$ cat src/rtl/log_adder.sv
// log_adder: log-domain adder stage of a Mitchell-style approximate 8x8 multiplier
//   clk, rst_n  : rising-edge clock, asynchronous active-low reset
//   in_valid,a,b: operands, captured when in_valid is high
//   out_valid   : registered copy of in_valid
//   frac_*      : fraction-adder sum, carry-out and bit-5-to-6 carry
//   char_result, lod_cout : characteristic sum and its carry-out
//   zero_flag   : an operand was zero; all results are then forced to 0
module log_adder (
    input  logic       clk,
    input  logic       rst_n,
    input  logic       in_valid,
    input  logic [7:0] a,
    input  logic [7:0] b,
    output logic       out_valid,
    output logic       frac_cout,
    output logic       lod_cout,
    output logic       frac_carry,
    output logic [6:0] frac_result,
    output logic [2:0] char_result,
    output logic       zero_flag
);
    logic [2:0] ka, kb;
    logic [6:0] xa, xb;
    logic [7:0] s;
    logic [6:0] s_lo;
    logic [3:0] c;
    logic       zero;
    always_comb begin
        ka = 3'd0;
        kb = 3'd0;
        for (int i = 0; i < 8; i++) begin
            ka = a[i] ? 3'(i) : ka;
            kb = b[i] ? 3'(i) : kb;
        end
        // shifting the leading one out of bit 7 leaves the left-aligned fraction
        xa   = 7'(a << (3'd7 - ka));
        xb   = 7'(b << (3'd7 - kb));
        s    = {1'b0, xa} + {1'b0, xb};
        s_lo = {1'b0, xa[5:0]} + {1'b0, xb[5:0]};
        c    = {1'b0, ka} + {1'b0, kb} + {3'd0, s[7]};
        zero = (a == 8'd0) || (b == 8'd0);
    end
    always_ff @(posedge clk or negedge rst_n) begin
        if (!rst_n) begin
            out_valid   <= 1'b0;
            frac_cout   <= 1'b0;
            lod_cout    <= 1'b0;
            frac_carry  <= 1'b0;
            frac_result <= 7'd0;
            char_result <= 3'd0;
            zero_flag   <= 1'b0;
        end else begin
            out_valid <= in_valid;
            if (in_valid) begin
                frac_cout   <= zero ? 1'b0 : s[7];
                lod_cout    <= zero ? 1'b0 : c[3];
                frac_carry  <= zero ? 1'b0 : s_lo[6];
                frac_result <= zero ? 7'd0 : s[6:0];
                char_result <= zero ? 3'd0 : c[2:0];
                zero_flag   <= zero;
            end
        end
    end
endmodule

$ cat config.mk
export PLATFORM = asap7
export DESIGN_NAME = log_adder
export DESIGN_NICKNAME = d
export VERILOG_FILES = /design/src/rtl/log_adder.sv
export SDC_FILE = /design/constraint.sdc
export NUM_CORES = 1
export LEC_CHECK = 0
export ABC_AREA = 1
export BUFFER_PORTS_ARGS = -buffer_cell BUFx2_ASAP7_75t_R
export CORE_ASPECT_RATIO = 0.8
export CORE_MARGIN = 1
export CORE_UTILIZATION = 60
export CORNER = TC
export DETAILED_ROUTE_END_ITERATION = 10
export PLACE_DENSITY = 0.85
export SLEW_MARGIN = 40
export SYNTH_ARGS = -nofsm -noshare
export SYNTH_HDL_FRONTEND = slang
export SYNTH_SLANG_ARGS = --single-unit
$ cat constraint.sdc
# times in ps, capacitances in fF
create_clock -name clk -period 660 [get_ports clk]
set_clock_uncertainty 20 [all_clocks]
set_input_delay 66 -clock clk [delete_from_list [all_inputs] [get_ports clk]]
set_output_delay 66 -clock clk [all_outputs]
set_load 1 [all_outputs]
==> results.py, run 1 <==
metrics = {
    "cts": {
        "tritoncts": "done",
        "cts-root-buf": "BUFx2_ASAP7_75t_R",
        "max-clock-path-buffers": 2,
        "clock_sink_count": 15,
        "cts-resized-gates": 0,
        "cts_setup_buffers": 0,
        "clock_latency_ps": 43,
        "cts.reportedPaths.clkPinSlew_ps": 27,
        "tritoncts.num_buffers": 3,
        "cts.htree.levels": 1,
        "hold_buffers": 0,
    },
    "grt": {
        "globalRoutem3Util_pct": 14.2,
        "global_route_m4_utilization_pct": 2.34,
        "first_global_vias": 1929,
        "grt-busiest-layer": "M2",
        "grt_start_max_net_pins": 16,
        "global_route_wire_length_before_repair_um": 846,
        "grt_util_m2_pct": 21.6,
        "global_route.usage.total_pct": 8.24,
        "global_route.overflow_total": 0,
    },
    "setup_path": {
        "worstSetupPathType": "input pin to flop",
        "critPathCaptureType": "flop",
        "r2r_setup_slack_ps": 518,
        "timing.rr.start": "frac_cout",
        "critPathLaunch": "a[2]",
        "critical_path.reg2reg.endpoint": "frac_cout",
        "worstPathMaxFanout": 7,
        "worst_ep_arrival_time_ps": 468,
        "worst_setup_path_endpoint": "char_result[2]",
        "reg2reg_depth": 3,
        "launching_element_type_of_the_critical_path": "input pin",
        "wp_data_required_ps": 680,
    },
    "timing": {
        "hold_viol": 0,
        "tns_ps": 0,
        "min_period_ps": 448,
        "unrepaired_setup_endpoints_after_global_routing": "no",
        "endpoints_failing_setup": 0,
        "clock.fmax_mhz": 2230,
        "final.hold.worst_slack_ps": 2.23,
        "tightest_slew_ps": 95.3,
        "drv_slew": 0,
        "fin_crit_sh_pct": 67.8,
        "worst_slew_margin_rel_pct": 70.2,
    },
    "placement": {
        "buffer_ports.inserted": 33,
        "post-dp-hpwl_um": 416,
        "gp_congestion": 0.540,
    },
    "routing": {
        "drtIter0Drc": 27,
        "routed_via_density": 6.36,
        "routed_wl_um": 464,
        "drtAntennaViolNets": 0,
        "routedWlPerCell_um": 1.48,
        "dr.pass1.iters": 3,
        "drc": 0,
        "vias": 1997,
    },
    "finish": {
        "final_net_count": 296,
        "drive_gt1_share_pct": 25.0,
        "diodes": 0,
        "syn_to_final_growth_pct": 13.7,
    },
    "power_and_ir_drop": {
        "power.share.clock_pct": 17.4,
        "post_layout_power_mw": 0.114,
        "internal_power_mw": 0.0659,
        "share_comb_of_total_power_pct": 54.0,
        "power_density_mw_per_mm2": 3700,
        "irDropWorstVdd_v": 0.00108,
        "netSwitchingPower_mw": 0.0478,
        "switching_share_pct": 42.0,
        "p_leak_nw": 19.0,
        "p_seq_share_pct": 28.6,
    },
    "synth": {
        "ys_warn_count": 1,
        "synth_most_common_cell": "INVx1_ASAP7_75t_R",
        "syn_area_per_cell_um2": 0.119,
        "synth.largest_area_cell": "DFFASRHQNx1_ASAP7_75t_R",
        "synth_ff_type": "DFFASRHQNx1_ASAP7_75t_R",
        "postSynthCellCount": 228,
        "yosys.cell_types.count": 33,
        "seq_area_frac_synth_pct": 21.0,
        "yosys-top-cells-count": "INVx1_ASAP7_75t_R, AOI21x1_ASAP7_75t_R, OAI21x1_ASAP7_75t_R, NAND2x1_ASAP7_75t_R, NOR2x1_ASAP7_75t_R",
        "asyncSetResetFlopFracSynth_pct": 100,
        "most_area_consuming_cells_after_synthesis": "DFFASRHQNx1_ASAP7_75t_R, AOI21x1_ASAP7_75t_R, OAI21x1_ASAP7_75t_R",
        "synth.top_cell.area_share_pct": 21.0,
        "synthesis.area_um2": 27.0,
        "synth-seq-cells": 15,
    },
    "floorplanning": {
        "dieHeight_um": 8.01,
        "core.rowCount": 21,
        "die_area_um2": 76.1,
        "initial_core_util_pct": 64.0,
        "die_width_um": 9.51,
        "floorplan.core_area_um2": 42.3,
        "num_ports": 34,
    },
    "flow_run": {
        "drv.max_cap_violation_count": 0,
    },
    "status": {
        "outcome": "complete, no violations",
    },
    "min_path": {
        "hold_class": "input pin to async pin",
    },
}
==> layout make-up <==
| cell class | count | area, um^2 |
|---|---|---|
| multi-input cells | 154 | 17.9 |
| fillers | 232 | 11.5 |
| flip-flops and latches | 15 | 5.69 |
| inverters | 51 | 2.42 |
| repair buffers | 33 | 2.41 |
| well taps | 42 | 1.22 |
| tie cells | 15 | 0.656 |
| clock buffers | 4 | 0.423 |
==> how the worst min path moves through the flow <==
| stage | to | slack, ps | cells after the start |
|---|---|---|---|
| finish | lod_cout | 2 | 1 |
| global route | zero_flag | 2 | 1 |
| CTS | zero_flag | 3 | 1 |
| detailed placement | frac_result[2] | 38 | 1 |
| global placement | char_result[1] | 38 | 1 |
| floorplan | char_result[0] | 25 | 0 |
==> placed cells by master, fill, tap and decap left out, drive strengths merged, types with 4 or more instances in the layout <==
cell type / synthesis / final
TIEHI: 1 / 15
FA: 4 / 4
AND3: 5 / 5
NAND2: 21 / 21
NOR2: 24 / 24
OAI22: 5 / 5
NAND3: 6 / 6
DFFASRHQN: 15 / 15
AND2: 5 / 5
AO21: 5 / 5
OAI21: 26 / 26
BUF: 7 / 37
INV: 51 / 51
AOI21: 30 / 30
==> cell families (layout without fill, tap and decap cells) <==
kind of cell | count (synthesis) | count (layout) | share of synthesized area [%]
other cells | 1 | 15 | 0.162
fa+ha+maj | 6 | 6 | 3.99
simple gates | 67 | 67 | 25.9
buf+inv | 58 | 88 | 12.5
compound gates | 75 | 75 | 32.9
flops | 15 | 15 | 21.0
xor+xnor | 6 | 6 | 3.56
==> layer usage <==
metal	routed length (um)	share of wire (%)
M3	214	46
M6	0	0
M5	21	4.5
M7	0	0
M4	53	11
M2	175	38
==> metrics by stage <==
step	setup slack, ps	std cells	util, %	cell area, um^2
finish	212	314	72.8	30.7
global route	193	314	72.8	30.7
detailed placement	163	310	71.8	30.3
floorplan	204	242	-	27.7
global placement	170	310	71.8	30.3
CTS	212	314	72.8	30.7
==> registers in the layout, summed over array words and instances, names as in the netlist <==
| name | flops |
|---|---|
| frac_cout | 1 |
| char_result | 3 |
| frac_result | 7 |
| out_valid | 1 |
| zero_flag | 1 |
| lod_cout | 1 |
| frac_carry | 1 |
==> power by group through the flow <==
stage / registers, mW / logic [mW] / clock network [mW]
CTS: 0.0325 / 0.0620 / 0.0197
global placement: 0.0331 / 0.0613 / 0
detailed placement: 0.0332 / 0.0618 / 0
floorplan: 0.0329 / 0.0493 / 0
global route: 0.0328 / 0.0652 / 0.0206
finish: 0.0325 / 0.0615 / 0.0198
==> worst max-delay path, cell delays in order <==
cell and delay, ps:
BUFx2_ASAP7_75t_R 29, INVx3_ASAP7_75t_R 11, AOI21x1_ASAP7_75t_R 13, OAI21x1_ASAP7_75t_R 40, NAND2x2_ASAP7_75t_R 28, NAND2x2_ASAP7_75t_R 16, AOI21x1_ASAP7_75t_R 15, OAI21x1_ASAP7_75t_R 21
NOR2x1_ASAP7_75t_R 22, AOI21x1_ASAP7_75t_R 21, OAI21x1_ASAP7_75t_R 18, AOI21x1_ASAP7_75t_R 25, FAx1_ASAP7_75t_R 27, FAx1_ASAP7_75t_R 41, XNOR2x2_ASAP7_75t_R 45, AO22x1_ASAP7_75t_R 25
(Power assumes the default switching activity.)
==> inputs of run 2 (changes only) <==
Settings changed: CORE_UTILIZATION 60 to 52, PLACE_DENSITY 0.85 to 0.78.
Clock period 660 ps to 405 ps, I/O delays scaled along.
==> results.py, run 2 (same netlist as run 1, synthesis figures left out) <==
metrics = {
    "routing": {
        "routed_wl_um": 524,
        "routed_via_density": 5.86,
        "detail_route_m3_wl_um": 259,
        "wl_m4_um": 54,
        "top_layer_used": "M5",
        "dr.pass1.iters": 3,
        "drc": 0,
        "drtAntennaViolNets": 0,
        "vias": 2185,
        "routedWlPerCell_um": 1.40,
        "wire_length_the_detailed_router_placed_on_m2_um": 190,
        "drtIter0Drc": 35,
    },
    "cts": {
        "cts.htree.levels": 1,
        "tritoncts": "done",
        "cts.reportedPaths.clkPinSlew_ps": 29,
        "tritoncts.num_buffers": 3,
        "clock_latency_ps": 42,
        "clock_sink_count": 15,
        "cts-root-buf": "BUFx2_ASAP7_75t_R",
        "max-clock-path-buffers": 2,
    },
    "finish": {
        "ff_latch_area_um2": 5.69,
        "drive_gt1_share_pct": 38.2,
        "final_net_count": 351,
        "top_regs": "frac_result x7, char_result x3",
        "num-fill-cells": 258,
        "syn_to_final_growth_pct": 33.3,
        "multi_input_gate_area_in_the_final_layout_um2": 18.0,
        "largest_reg_flops": 7,
        "mostFrequentLayoutCell": "BUFx3_ASAP7_75t_R",
        "most-common-layout-cells": "BUFx3_ASAP7_75t_R, INVx1_ASAP7_75t_R, BUFx2_ASAP7_75t_R",
        "diodes": 0,
        "regMostFlops": "frac_result",
        "post-route-util_pct": 72.6,
    },
    "grt": {
        "global_route_wire_length_before_repair_um": 876,
        "grt_start_max_net_pins": 16,
        "global_route.usage.total_pct": 7.85,
        "global_route.overflow_total": 0,
        "first_global_vias": 2059,
    },
    "setup_path": {
        "critical_path.slowest_cell": "XOR2x2_ASAP7_75t_R",
        "critical-path-max-stage-delay_ps": 40,
        "count_of_buffering_cells_on_the_critical_path_with_inverters_included": 4,
        "path_common_cell": "OAI21x1_ASAP7_75t_R",
        "worst_ep_arrival_time_ps": 405,
        "launching_element_type_of_the_critical_path": "input pin",
        "critPathCaptureType": "flop",
        "timing.critical_path.cells": "BUFx2 -> INVx3 -> OAI21x1 -> AOI21x1 -> BUFx3 -> OAI21x1 -> AOI21x1 -> OAI21x1 -> XOR2x2 -> NAND2x1 -> OAI21x1 -> AOI21x1 -> FAx1 -> FAx1 -> BUFx3 -> OAI21x1 -> AO32x1",
        "worstPathMaxFanout": 4,
        "worstSetupPathType": "input pin to flop",
        "wp_data_required_ps": 411,
        "crit_family": "compound AO/OA/AOI/OAI gates",
    },
    "power_and_ir_drop": {
        "irDropWorstVdd_v": 0.00195,
        "power_density_mw_per_mm2": 5790,
        "p_leak_nw": 26.4,
    },
    "min_path": {
        "hold_class": "input pin to flop",
    },
    "floorplanning": {
        "num_ports": 34,
        "initial_core_util_pct": 54.5,
        "die_area_um2": 85.0,
        "floorplan.core_area_um2": 49.6,
        "die_width_um": 10.1,
        "dieHeight_um": 8.45,
        "core.rowCount": 23,
    },
    "placement": {
        "dpl_worst_slack_ps": -44.1,
        "post-dp-hpwl_um": 466,
        "buffer_ports.inserted": 33,
        "gp_congestion": 0.522,
    },
    "timing": {
        "fin_crit_sh_pct": 98.4,
        "clock.fmax_mhz": 2510,
        "worst_slew_margin_rel_pct": 76.8,
        "endpoints_failing_setup": 0,
        "min_period_ps": 398,
        "finalWorstSetupSlack_ps": 6.55,
        "drv_slew": 0,
        "hold_viol": 0,
        "tightest_slew_ps": 74.2,
    },
    "status": {
        "outcome": "complete, no violations",
    },
    "flow_run": {
        "drv.max_cap_violation_count": 0,
    },
}
## run 2: report_power, final
group	leakage (nW)	total [mW]	internal, mW	switching (mW)
combinational	23.3	0.123	0.0585	0.0649
sequential	2.63	0.0530	0.0490	0.00397
clock	0.512	0.0323	0.0179	0.0143
## run 2: final cells by class
class | instances | share of cell area (%)
Tap cell | 46 | 3.72
Multi-Input combinational cell | 154 | 49.9
Sequential cell | 15 | 15.8
Timing Repair Buffer | 88 | 20.8
Tie cell | 15 | 1.82
Clock buffer | 4 | 1.17
Inverter | 51 | 6.79
## run 2: what timing repair did
item / in CTS / in global routing
endpoints found under the hold margin: 16 / 0
hold buffers: 3 / 0
gates resized for setup: 0 / 7
setup endpoints to repair: 0 / 3
setup buffers: 0 / 7
## run 2: final timing paths
path / start / end / slack, ps / cells after the start
min in group asynchronous: rst_n / char_result[1] / 8 / 3
min: in_valid / out_valid / 7 / 2
max: b[3] / lod_cout / 7 / 17
max reg2reg: frac_cout / frac_cout / 264 / 3
max in group asynchronous: rst_n / zero_flag / 336 / 3
min reg2reg: frac_result[3] / frac_result[3] / 38 / 1
## run 2: per-stage QoR
| stage | hold WS, ps | total power [mW] | instances | instance area [um^2] | setup TNS, ps |
|---|---|---|---|---|---|
| after detailed placement | 29.2 | 0.171 | 359 | 34.6 | -137 |
| after CTS | 7.34 | 0.203 | 366 | 35.2 | 0 |
| after floorplan | -0.663 | 0.135 | 242 | 27.9 | -37.1 |
| after global routing | 5.11 | 0.217 | 373 | 36.1 | -9.83 |
| final | 7.02 | 0.209 | 373 | 36.1 | 0 |
| after global placement | 29.2 | 0.170 | 359 | 34.6 | -113 |
## run 2: layer usage
metal  track usage (%)  vias to the layer above
M7                   0                        -
M6                   0                        0
M5                1.71                        0
M4                1.70                       20
M3                16.0                      114
M2                18.6                     1139
M1                   -                      912
==> inputs of run 3 (changes only) <==
Settings changed: CORE_UTILIZATION 52 to 53, CTS_BUF_LIST set to BUFx4_ASAP7_75t_R, MAX_ROUTING_LAYER set to M5, PLACE_DENSITY 0.78 to 0.8, RECOVER_POWER set to 50.
==> results.py, run 3 (same netlist as run 1, synthesis figures left out) <==
metrics = {
    "status": {
        "outcome": "complete, no violations",
    },
    "timing": {
        "unrepaired_setup_endpoints_after_global_routing": "no",
        "fin_crit_sh_pct": 97.2,
        "min_period_ps": 394,
        "worst_slew_margin_rel_pct": 77.9,
        "drv_slew": 0,
        "tns_ps": 0,
        "tightest_slew_ps": 70.8,
        "clock.fmax_mhz": 2540,
        "endpoints_failing_setup": 0,
        "hold_viol": 0,
        "finalWorstSetupSlack_ps": 11.4,
    },
    "floorplanning": {
        "floorplan.core_area_um2": 49.3,
        "die_area_um2": 83.8,
        "core.rowCount": 23,
        "die_width_um": 9.99,
        "initial_core_util_pct": 54.9,
        "dieHeight_um": 8.39,
        "num_ports": 34,
    },
    "finish": {
        "mostFrequentLayoutCell": "BUFx3_ASAP7_75t_R",
        "regMostFlops": "frac_result",
        "most-common-layout-cells": "BUFx3_ASAP7_75t_R, INVx1_ASAP7_75t_R, BUFx2_ASAP7_75t_R",
        "drive_gt1_share_pct": 36.8,
        "diodes": 0,
        "num-fill-cells": 234,
        "final_net_count": 347,
        "top_regs": "frac_result x7, char_result x3",
        "largest_reg_flops": 7,
        "syn_to_final_growth_pct": 31.2,
    },
    "min_path": {
        "hold_class": "input pin to flop",
    },
    "cts": {
        "max-clock-path-buffers": 2,
        "clock_latency_ps": 50,
        "clock_sink_count": 15,
        "cts-root-buf": "BUFx4_ASAP7_75t_R",
        "cts.htree.levels": 1,
        "tritoncts.num_buffers": 3,
        "tritoncts": "done",
        "cts-resized-gates": 0,
        "cts.reportedPaths.clkPinSlew_ps": 19,
    },
    "placement": {
        "gp_congestion": 0.597,
        "post-dp-hpwl_um": 475,
        "buffer_ports.inserted": 33,
        "dpl_worst_slack_ps": -44.4,
    },
    "routing": {
        "vias": 2205,
        "routed_wl_um": 536,
        "drc": 0,
        "wl_m4_um": 49,
        "wire_length_the_detailed_router_placed_on_m2_um": 200,
        "drtAntennaViolNets": 0,
        "dr.pass1.iters": 3,
        "detail_route_m3_wl_um": 261,
        "drtIter0Drc": 29,
        "routedWlPerCell_um": 1.45,
        "routed_via_density": 5.98,
    },
    "setup_path": {
        "timing.critical_path.cells": "BUFx2 -> NOR2x2 -> INVx2 -> AOI21x1 -> NOR3x1 -> OAI21x1 -> OAI21x1 -> XOR2x2 -> NAND2x1 -> OAI21x1 -> AOI21x1 -> FAx1 -> FAx1 -> BUFx3 -> OAI21x1 -> AO32x1",
        "crit_family": "compound AO/OA/AOI/OAI gates",
        "critPathCaptureType": "flop",
        "worst_ep_arrival_time_ps": 406,
        "path_common_cell": "OAI21x1_ASAP7_75t_R",
        "count_of_buffering_cells_on_the_critical_path_with_inverters_included": 3,
        "wp_data_required_ps": 417,
        "critical_path.slowest_cell": "XOR2x2_ASAP7_75t_R",
        "worstSetupPathType": "input pin to flop",
        "launching_element_type_of_the_critical_path": "input pin",
        "worstPathMaxFanout": 4,
        "critical-path-max-stage-delay_ps": 41,
    },
    "grt": {
        "first_global_vias": 2093,
        "grt_start_max_net_pins": 16,
        "global_route.usage.total_pct": 10.8,
        "global_route.overflow_total": 0,
        "global_route_wire_length_before_repair_um": 914,
    },
    "power_and_ir_drop": {
        "post_layout_power_mw": 0.199,
        "power_density_mw_per_mm2": 5620,
        "irDropWorstVdd_v": 0.00199,
        "p_leak_nw": 25.6,
    },
    "flow_run": {
        "drv.max_cap_violation_count": 0,
    },
}
==> run 3: area by class of cell <==
type / instances / area, um^2 / area share [%]
Clock buffer: 3 / 0.306 / 0.863
Timing Repair Buffer: 84 / 7.06 / 19.9
Tie cell: 15 / 0.656 / 1.85
Multi-Input combinational cell: 154 / 17.9 / 50.6
Inverter: 51 / 2.43 / 6.86
Sequential cell: 15 / 5.69 / 16.0
Clock inverter: 1 / 0.0583 / 0.164
Tap cell: 46 / 1.34 / 3.78
==> run 3: final timing paths <==
path | slack, ps | depth (start not counted) | end | start
max | 11 | 16 | lod_cout | b[7]
min | 4 | 2 | out_valid | in_valid
max reg2reg | 266 | 2 | lod_cout | lod_cout
min reg2reg | 37 | 1 | frac_result[2] | frac_result[2]
max in group asynchronous | 341 | 3 | frac_result[5] | rst_n
min in group asynchronous | 6 | 3 | char_result[1] | rst_n
==> run 3: metal layers <==
| layer | track usage, % | part of all wire, % | vias to the layer above |
|---|---|---|---|
| M1 | - | - | 904 |
| M2 | 19.0 | 37 | 1162 |
| M3 | 17.1 | 49 | 116 |
| M4 | 2.09 | 9.1 | 23 |
| M5 | 2.11 | 4.5 | 0 |
| M6 | - | 0 | 0 |
| M7 | - | 0 | - |
==> run 3: power breakdown <==
part	leakage (nW)	internal, mW	switching, mW
combinational	22.6	0.0542	0.0637
clock	0.409	0.0140	0.0144
sequential	2.63	0.0492	0.00401
total	25.6	0.117	0.0820
==> run 3: timing repair <==
item,CTS,global route
hold endpoints to repair,18,0
hold buffers,3,0
setup buffers,0,0
==> run 3: metrics by stage <==
step	util [%]	hold slack (ps)	cells	instance area, um^2
6_report	72.0	3.98	369	35.5
5_1_grt	72.0	3.80	369	35.5
4_1_cts	72.0	4.21	369	35.5
3_5_place_dp	70.8	29.3	362	34.9
3_3_place_gp	70.8	29.1	362	34.9
2_1_floorplan	-	-0.663	242	27.9
